==> src/rtl/pc_sequencer_if.sv <==
`default_nettype none
// +----------------------------------------------------------------------+
// | Module  : pc_sequencer_if                                            |
// | Purpose : Bundles the fetch sequencer's signals: program-counter     |
// |           link, instruction-fetch handshake, issue handshake to      |
// |           decode, execute sideband (redirect/trap/mret) and the      |
// |           trap CSR outputs.                                          |
// | Modports: master - the sequencer (drives pc_next, imem_req,          |
// |                    instr_valid, mepc, mcause, trap_taken)            |
// |           slave  - the surrounding pipeline/program counter          |
// | Revision: 1.0  initial release                                       |
// +----------------------------------------------------------------------+
interface pc_sequencer_if;
  logic [31:0] pc;
  logic        pc_fault;
  logic [31:0] pc_next;
  logic        imem_req;
  logic        imem_ack;
  logic        instr_valid;
  logic        instr_ready;
  logic        redirect_valid;
  logic [31:0] redirect_target;
  logic        trap_req;
  logic [3:0]  trap_cause_in;
  logic        mret;
  logic [31:0] mepc;
  logic [3:0]  mcause;
  logic        trap_taken;

  modport master (
    input  pc, pc_fault, imem_ack, instr_ready, redirect_valid,
           redirect_target, trap_req, trap_cause_in, mret,
    output pc_next, imem_req, instr_valid, mepc, mcause, trap_taken
  );

  modport slave (
    output pc, pc_fault, imem_ack, instr_ready, redirect_valid,
           redirect_target, trap_req, trap_cause_in, mret,
    input  pc_next, imem_req, instr_valid, mepc, mcause, trap_taken
  );
endinterface
`default_nettype wire

==> src/rtl/pc_sequencer.sv <==
`default_nettype none
// +----------------------------------------------------------------------+
// | Module  : pc_sequencer                                               |
// | Purpose : Fetch sequencer. Each cycle it selects the program         |
// |           counter's next value (hold, +4, redirect, trap vector or   |
// |           mret return), runs the fetch and issue handshakes and      |
// |           records mepc/mcause on trap entry (including misaligned    |
// |           PC faults reported by the program counter).                |
// | Ports   : clk   - clock                                              |
// |           reset - synchronous, active-high reset                     |
// |           bus   - pc_sequencer_if.master (pc link, imem handshake,   |
// |                   issue handshake, sideband, mepc/mcause/trap_taken) |
// | Params  : TRAP_VECTOR - PC loaded on any trap (4-byte aligned)       |
// | Revision: 1.0  initial release                                       |
// +----------------------------------------------------------------------+
module pc_sequencer #(
  parameter logic [31:0] TRAP_VECTOR = 32'h0000_0010
) (
  input  wire logic       clk,
  input  wire logic       reset,
  pc_sequencer_if.master  bus
);

  typedef enum logic [1:0] {
    FETCH = 2'd0,
    ISSUE = 2'd1,
    TRAP  = 2'd2
  } state_t;

  state_t      r_state;
  logic [31:0] r_mepc;
  logic [3:0]  r_mcause;

  // Sideband inputs only matter on the cycle decode accepts the instruction.
  logic w_issue_fire;
  assign w_issue_fire = (r_state == ISSUE) && bus.instr_ready;

  always_ff @(posedge clk) begin
    if (reset) begin
      r_state  <= FETCH;
      r_mepc   <= 32'd0;
      r_mcause <= 4'd0;
    end else begin
      case (r_state)
        FETCH: begin
          // A misaligned PC is never fetched; it traps as cause 0.
          if (bus.pc_fault) begin
            r_mepc   <= bus.pc;
            r_mcause <= 4'd0;
            r_state  <= TRAP;
          end else if (bus.imem_ack) begin
            r_state  <= ISSUE;
          end
        end
        ISSUE: begin
          if (w_issue_fire) begin
            if (bus.trap_req) begin
              r_mepc   <= bus.pc;
              r_mcause <= bus.trap_cause_in;
              r_state  <= TRAP;
            end else begin
              r_state  <= FETCH;
            end
          end
        end
        TRAP:    r_state <= FETCH;
        default: r_state <= FETCH;
      endcase
    end
  end

  // Outputs are forced quiet while reset is asserted, whatever the state.
  always_comb begin
    bus.pc_next     = bus.pc;
    bus.imem_req    = 1'b0;
    bus.instr_valid = 1'b0;
    bus.trap_taken  = 1'b0;
    if (reset) begin
      bus.pc_next = 32'd0;
    end else begin
      case (r_state)
        FETCH: bus.imem_req = ~bus.pc_fault;
        ISSUE: begin
          bus.instr_valid = 1'b1;
          // trap_req > mret > redirect > sequential; a trap holds the PC.
          if (w_issue_fire && !bus.trap_req) begin
            if (bus.mret)                bus.pc_next = r_mepc;
            else if (bus.redirect_valid) bus.pc_next = bus.redirect_target;
            else                         bus.pc_next = bus.pc + 32'd4;
          end
        end
        TRAP: begin
          bus.pc_next    = TRAP_VECTOR;
          bus.trap_taken = 1'b1;
        end
        default: bus.pc_next = bus.pc;
      endcase
    end
  end

  assign bus.mepc   = r_mepc;
  assign bus.mcause = r_mcause;

endmodule
`default_nettype wire

==> src/flat_wrapper.sv <==
// flat-port wrapper written by rule: the top's interface ports become plain ports
module pc_sequencer_flat 
#(
  parameter logic [31:0] TRAP_VECTOR = 32'h0000_0010
)
  (clk, reset, bus_pc, bus_pc_fault, bus_imem_ack, bus_instr_ready, bus_redirect_valid, bus_redirect_target, bus_trap_req, bus_trap_cause_in, bus_mret, bus_pc_next, bus_imem_req, bus_instr_valid, bus_mepc, bus_mcause, bus_trap_taken);
  pc_sequencer_if bus_i ();
  input  wire logic clk;
  input  wire logic reset;
  input wire logic [$bits(bus_i.pc)-1:0] bus_pc;
  input wire logic [$bits(bus_i.pc_fault)-1:0] bus_pc_fault;
  input wire logic [$bits(bus_i.imem_ack)-1:0] bus_imem_ack;
  input wire logic [$bits(bus_i.instr_ready)-1:0] bus_instr_ready;
  input wire logic [$bits(bus_i.redirect_valid)-1:0] bus_redirect_valid;
  input wire logic [$bits(bus_i.redirect_target)-1:0] bus_redirect_target;
  input wire logic [$bits(bus_i.trap_req)-1:0] bus_trap_req;
  input wire logic [$bits(bus_i.trap_cause_in)-1:0] bus_trap_cause_in;
  input wire logic [$bits(bus_i.mret)-1:0] bus_mret;
  output wire logic [$bits(bus_i.pc_next)-1:0] bus_pc_next;
  output wire logic [$bits(bus_i.imem_req)-1:0] bus_imem_req;
  output wire logic [$bits(bus_i.instr_valid)-1:0] bus_instr_valid;
  output wire logic [$bits(bus_i.mepc)-1:0] bus_mepc;
  output wire logic [$bits(bus_i.mcause)-1:0] bus_mcause;
  output wire logic [$bits(bus_i.trap_taken)-1:0] bus_trap_taken;
  assign bus_i.pc = bus_pc;
  assign bus_i.pc_fault = bus_pc_fault;
  assign bus_i.imem_ack = bus_imem_ack;
  assign bus_i.instr_ready = bus_instr_ready;
  assign bus_i.redirect_valid = bus_redirect_valid;
  assign bus_i.redirect_target = bus_redirect_target;
  assign bus_i.trap_req = bus_trap_req;
  assign bus_i.trap_cause_in = bus_trap_cause_in;
  assign bus_i.mret = bus_mret;
  assign bus_pc_next = bus_i.pc_next;
  assign bus_imem_req = bus_i.imem_req;
  assign bus_instr_valid = bus_i.instr_valid;
  assign bus_mepc = bus_i.mepc;
  assign bus_mcause = bus_i.mcause;
  assign bus_trap_taken = bus_i.trap_taken;
  pc_sequencer #(.TRAP_VECTOR(TRAP_VECTOR)) u_core (.clk(clk), .reset(reset), .bus(bus_i));
endmodule
==> config.mk <==
export PLATFORM = asap7
export DESIGN_NAME = pc_sequencer_flat
export DESIGN_NICKNAME = d
export VERILOG_FILES = /design/src/rtl/pc_sequencer_if.sv /design/src/rtl/pc_sequencer.sv /design/src/flat_wrapper.sv
export SDC_FILE = /design/constraint.sdc
export NUM_CORES = 1
export LEC_CHECK = 0
export BUFFER_PORTS_ARGS = -buffer_cell BUFx2_ASAP7_75t_R
export CAP_MARGIN = 20
export CORE_ASPECT_RATIO = 1.2
export CORE_UTILIZATION = 30
export CORNER = TC
export CTS_CLUSTER_DIAMETER = 5
export CTS_CLUSTER_SIZE = 28
export DETAILED_ROUTE_END_ITERATION = 8
export SYNTH_ARGS = -nofsm -noshare
export SYNTH_HDL_FRONTEND = slang
export SYNTH_SLANG_ARGS = --single-unit
==> constraint.sdc <==
# times in ps, capacitances in fF
create_clock -name clk -period 370 [get_ports clk]
set_clock_uncertainty 15 [all_clocks]
set_input_delay 55.5 -clock clk [delete_from_list [all_inputs] [get_ports clk]]
set_output_delay 55.5 -clock clk [all_outputs]
set_load 1 [all_outputs]
==> reports/metrics.yaml, run 1 <==
grt_pass1_vias: 5634
final_cells: 795
critPathMaxFanout: 5
clk_latency_ps: 59
rsz0062_at_grt: "true"
hold_buffers: 0
ant_nets: 0
ys_seq_area_frac: 0.2001
max-cap-violations: 0
drtIter0Drc: 148
seq_area_sq_um: 11.08
gp_congestion: 0.5648
pre_cts_slack_ps: -26.49
ys.flop_type: "DFFHQNx1"
synth_area_sq_um: 55.39
vias: 6070
cts-buffers-inserted: 5
r2r-end: "u_core.bus.mcause[0]"
die_h_microns: 16.89
slew_violations: 0
fin_crit_ps: 409.1
required_ps: 300
ioPinCount: 147
cts.sinks: 38
holdWs_ps: 12.39
synth_xor_area_frac: 0.05238
endpoint: "bus_pc_next[19]"
grt.m4_usage: 0.02889
tightest_slew_ps: 95.45
cts_buffer_depth: 2
rrSetupSlack_ps: 58
hold_class: "primary input to register"
finalNetCount: 762
grt_overflow_total: 0
startpoint_type: "register"
yosys.area_share.simple: 0.2437
synth_compound_area_frac: 0.3991
num-fill-cells: 944
port_buffers: 146
wl_per_cell_microns: 2.670
area_growth_pct: 39.30
worstRegToRegCells: 9
hold_viol: 0
final-setup-viol-count: 32
initial_core_util: 0.3072
grt_max_degree: 49
synth_comb_area_leader: "compound AO/OA/AOI/OAI gates"
syn-num-nets: 568
violations: "negative setup slack"
worstSetupEndpointType: "output port"
synth.distinct_cells: 40
worstPathArrival_ps: 339
rows: 54
setup_ws_ps: -39.09
final_cell_mix: "BUFx2, BUFx3, AO21x1, INVx1, OA211x2"
grt_usage: 0.1028
grt_pass1_wl_microns: 3115
m3_usage: 0.2173
cts_tree: "done"
cp-startpoint: "u_core.r_state[1]"
placed_cell_area_sq_um: 70.90
die_w_microns: 14.40
peakVddDrop_mv: 2.297
dp_hpwl_microns: 1537
cts-root-buf: "BUFx4"
num_antenna_cells: 0
syn_avg_cell_area_sq_um: 0.1126
cts_htree_levels: 2
timing.rr.start: "u_core.r_state[0]"
layout-drive-gt1-share: 0.5793
fin_crit_sh: 1.106
leakage_nw: 75.44
ys_warn_count: 1
dpl.cell_count: 758
die_area_sq_um: 243.2
grt_use_m2: 0.2130
final_common_cell: "BUFx2"
drc: 0
clkSlewWorstSetupHoldPaths_ps: 27
async_reset_ff_frac: 0
ys_seq_elements: 38
multi_input_area_sq_um: 39.12
globalRoute.busiestLayer: "M3"
maxSlewHeadroom: 0.7017
wirelength_microns: 2123
design_area_sq_um: 77.16
synthCells: 492
via_per_inst: 7.635
max_freq_mhz: 2444
coreArea_sq_um: 180.3
path_class: "register to output port"
synthAdderAreaFrac: 0
powerDensity_mw_per_mm2: 5702
status: "finished with violations"
first_pass_iters: 4
## critical path: stages, from the launching register on
cell and delay [ps]:
DFFHQNx1 62, INVx2 13, OR4x2 63, AO221x1 38, AO21x1 22, OA211x2 35
AO21x1 26, BUFx3 20
## worst min-delay path by stage
stage / start / to / slack, ps / cells past startpoint
2_1_floorplan: bus_pc[0] / u_core.bus.mepc[0] / 60 / 1
6_report: bus_imem_ack / u_core.r_state[1] / 12 / 2
4_1_cts: bus_imem_ack / u_core.r_state[1] / 11 / 2
3_5_place_dp: u_core.bus.mcause[1] / u_core.bus.mcause[1] / 72 / 3
3_3_place_gp: u_core.bus.mcause[1] / u_core.bus.mcause[1] / 71 / 3
5_1_grt: bus_imem_ack / u_core.r_state[1] / 10 / 2
## cell families (layout without fill, tap and decap cells)
group                  after synthesis  after routing
AO/OA/AOI/OAI                      201            201
AND/OR/NAND/NOR                    136            137
buffers and inverters               99            293
flip-flops                          38             38
XOR/XNOR                            18             18
## sequential cells by signal, summed over array words and instances (netlist names)
signal	cells
u_core.bus.mepc	32
u_core.r_state	2
u_core.bus.mcause	4
## per-layer routing
layer	routed length, microns	vias up
M7	0	-
M6	0	0
M5	125	0
M4	233	104
M3	1040	562
M2	724	3211
M1	-	2193
## layout make-up
class,instances,share of cell area
Multi-Input combinational cell,356,0.5070
Timing Repair Buffer,227,0.2583
Tap cell,108,0.04082
Clock buffer,8,0.01644
Sequential cell,38,0.1436
Inverter,58,0.03382
## report_power, final
group          switching (mW)  internal [mW]  leakage (nW)
sequential            0.00392          0.135          8.58
clock                  0.0471         0.0675          1.76
combinational          0.0868         0.0995          65.1
## stage by stage
step                      power [mW]  utilization  TNS (ps)
after floorplan               0.2511            -         0
after global placement        0.3120       0.3933    -218.2
after detailed placement      0.3130       0.3933    -267.4
after CTS                     0.4375       0.4241    -707.1
after global routing          0.4511       0.4279    -992.0
final                         0.4400       0.4279    -776.4
## synthesized netlist by cell type, types with 5 or more instances
| library cell | n | area [sq um] |
|---|---|---|
| XNOR2x2 | 6 | 0.9623 |
| OR2x2 | 5 | 0.4374 |
| OA211x2 | 47 | 5.482 |
| AND5x1 | 5 | 0.5832 |
| AO221x1 | 9 | 1.312 |
| BUFx2 | 34 | 2.479 |
| INVx1 | 58 | 2.537 |
| OA21x2 | 32 | 3.266 |
| DFFHQNx1 | 38 | 11.08 |
| OR3x1 | 10 | 0.8748 |
| NAND2x1 | 20 | 1.750 |
| NOR2x1 | 7 | 0.6124 |
| AO32x1 | 11 | 1.283 |
| AO21x1 | 76 | 6.648 |
| AND4x1 | 15 | 1.531 |
| AND3x1 | 24 | 2.100 |
| AND2x2 | 30 | 2.624 |
| AND4x2 | 5 | 0.5832 |
| XOR2x2 | 11 | 1.764 |
## what timing repair did
item                                    4_1_cts  5_1_grt
setup buffers                                22        5
endpoints found under the setup margin       32       32
pin swaps                                    19       10
resized for setup                            63        7
cloned                                        3        1
Power figures use the tool's default switching activity.
==> inputs of run 2 (changes only) <==
--- a/config.mk
+++ b/config.mk
@@ -13,6 +13,7 @@
 export CTS_CLUSTER_DIAMETER = 5
 export CTS_CLUSTER_SIZE = 28
 export DETAILED_ROUTE_END_ITERATION = 8
+export SETUP_SLACK_MARGIN = 15.0
 export SYNTH_ARGS = -nofsm -noshare
 export SYNTH_HDL_FRONTEND = slang
 export SYNTH_SLANG_ARGS = --single-unit
==> reports/metrics.yaml, run 2 (synthesis results as in run 1) <==
num-fill-cells: 946  # was 944
startpoint_type: "register"  # unchanged
powerDensity_mw_per_mm2: 5710  # was 5702 mW/mm^2
gp_congestion: 0.5648  # unchanged
required_ps: 300  # about the same
hold_class: "primary input to register"  # unchanged
dp_hpwl_microns: 1537  # unchanged
ioPinCount: 147  # unchanged
coreArea_sq_um: 180.3  # unchanged
die_h_microns: 16.89  # unchanged
maxSlewHeadroom: 0.6943  # was 0.7017
cts-root-buf: "BUFx4"  # unchanged
hold_viol: 0  # unchanged
m3_length_microns: 1046  # was 1040 microns
final-setup-viol-count: 32  # unchanged
utilization: 0.4279  # unchanged
worstPathArrival_ps: 339  # about the same
area_growth_pct: 39.30  # unchanged
finalNetCount: 762  # unchanged
first_pass_iters: 4  # unchanged
max_freq_mhz: 2444  # about the same
fin_crit_sh: 1.106  # about the same
cts_htree_levels: 2  # unchanged
rows: 54  # unchanged
drtIter0Drc: 180  # was 148
wl_m2_microns: 729  # was 724 microns
dpl.cell_count: 758  # unchanged
cts.sinks: 38  # unchanged
wirelength_microns: 2129  # was 2123 microns
cts_buffer_depth: 2  # unchanged
m4_length_microns: 230  # was 233 microns
path_class: "register to output port"  # unchanged
rsz0062_at_grt: "true"  # unchanged
grt_pass1_wl_microns: 3115  # unchanged
drc: 0  # unchanged
grt_max_degree: 49  # unchanged
fin_crit_ps: 409.1  # about the same
peakVddDrop_mv: 2.299  # was 2.297 mV
wl_per_cell_microns: 2.678  # was 2.670 microns
violations: "negative setup slack"  # unchanged
final_cell_mix: "BUFx2, BUFx3, AO21x1, INVx1, OA211x2"  # unchanged
cts_tree: "done"  # unchanged
grt_overflow_total: 0  # unchanged
die_area_sq_um: 243.2  # unchanged
tightest_slew_ps: 97.83  # was 95.45 ps
initial_core_util: 0.3072  # unchanged
critPathMaxFanout: 5  # unchanged
vias: 6096  # was 6070
pre_cts_slack_ps: -26.49  # unchanged
num_antenna_cells: 0  # unchanged
final_cells: 795  # unchanged
slew_violations: 0  # unchanged
layout-drive-gt1-share: 0.5793  # unchanged
max-cap-violations: 0  # unchanged
grt_pass1_vias: 5631  # was 5634
final_common_cell: "BUFx2"  # unchanged
cts-buffers-inserted: 5  # unchanged
setup_ws_ps: -39.09  # about the same
via_per_inst: 7.668  # was 7.635
die_w_microns: 14.40  # unchanged
largest_register_ffs: 32  # unchanged
worstSetupEndpointType: "output port"  # unchanged
port_buffers: 146  # unchanged
clk_latency_ps: 59  # about the same
leakage_nw: 75.50  # was 75.44 nW
status: "finished with violations"  # unchanged
grt_usage: 0.1028  # unchanged
clkSlewWorstSetupHoldPaths_ps: 27  # about the same
ant_nets: 0  # unchanged
-- run 2: changes by cell type in the layout (fill, tap and decap cells not counted) --
cell / before / now
AND2x4: 4 / 3
BUFx6f: 22 / 23
BUFx3: 81 / 80
AND2x2: 26 / 27
-- run 2: worst paths after layout --
path / startpoint / endpoint / slack, ps / cells past startpoint
setup / recovery: u_core.r_state[1] / bus_pc_next[19] / -39 / 7
hold / removal: bus_imem_ack / u_core.r_state[1] / 12 / 2
setup reg to reg: u_core.r_state[0] / u_core.bus.mcause[0] / 58 / 9
hold reg to reg: u_core.bus.mcause[1] / u_core.bus.mcause[1] / 71 / 3
-- run 2: routing by layer --
layer | GRT usage | up-vias | share of wire
M1 | - | 2193 | -
M2 | 0.2141 | 3245 | 0.34
M3 | 0.2176 | 551 | 0.49
M4 | 0.02712 | 107 | 0.11
M5 | 0.03962 | 0 | 0.057
M6 | 0 | 0 | 0
M7 | 0 | - | 0
-- run 2: through the flow --
step | setup TNS [ps] | area [sq um] | power (mW) | hold slack [ps]
finish | -797.7 | 77.16 | 0.4405 | 12.18
detailed placement | -267.4 | 70.90 | 0.3130 | 71.77
global placement | -218.2 | 70.90 | 0.3120 | 71.28
global route | -992.2 | 77.16 | 0.4509 | 9.913
floorplan | 0 | 55.39 | 0.2511 | 59.90
CTS | -709.0 | 76.53 | 0.4376 | 11.30
-- run 2: cell type report --
class / instances / area, sq um / share of cell area
Sequential cell: 38 / 11.08 / 0.1436
Multi-Input combinational cell: 356 / 39.06 / 0.5062
Timing Repair Buffer: 227 / 19.99 / 0.2591
Clock buffer: 8 / 1.268 / 0.01644
Inverter: 58 / 2.610 / 0.03382
Tap cell: 108 / 3.149 / 0.04082
-- run 2: power by group --
group          switching (mW)  total, mW  internal, mW  leakage [nW]
Clock                  0.0478      0.115        0.0675          1.76
Sequential            0.00391      0.139         0.135          8.58
Combinational          0.0868      0.186        0.0994          65.2
Total                   0.139      0.441         0.302          75.5
-- run 2: worst max-delay path, stage by stage, from the launching register on --
cell,delay [ps]
DFFHQNx1,62
INVx2,13
OR4x2,63
AO221x1,38
AO21x1,22
OA211x2,35
AO21x1,26
BUFx3,20
-- run 2: what timing repair did --
action,in CTS,in global routing
hold buffers,0,0
resized for setup,64,6
endpoints found under the setup margin,32,32
setup buffers,22,5
pin swaps,19,10
gates cloned,3,1
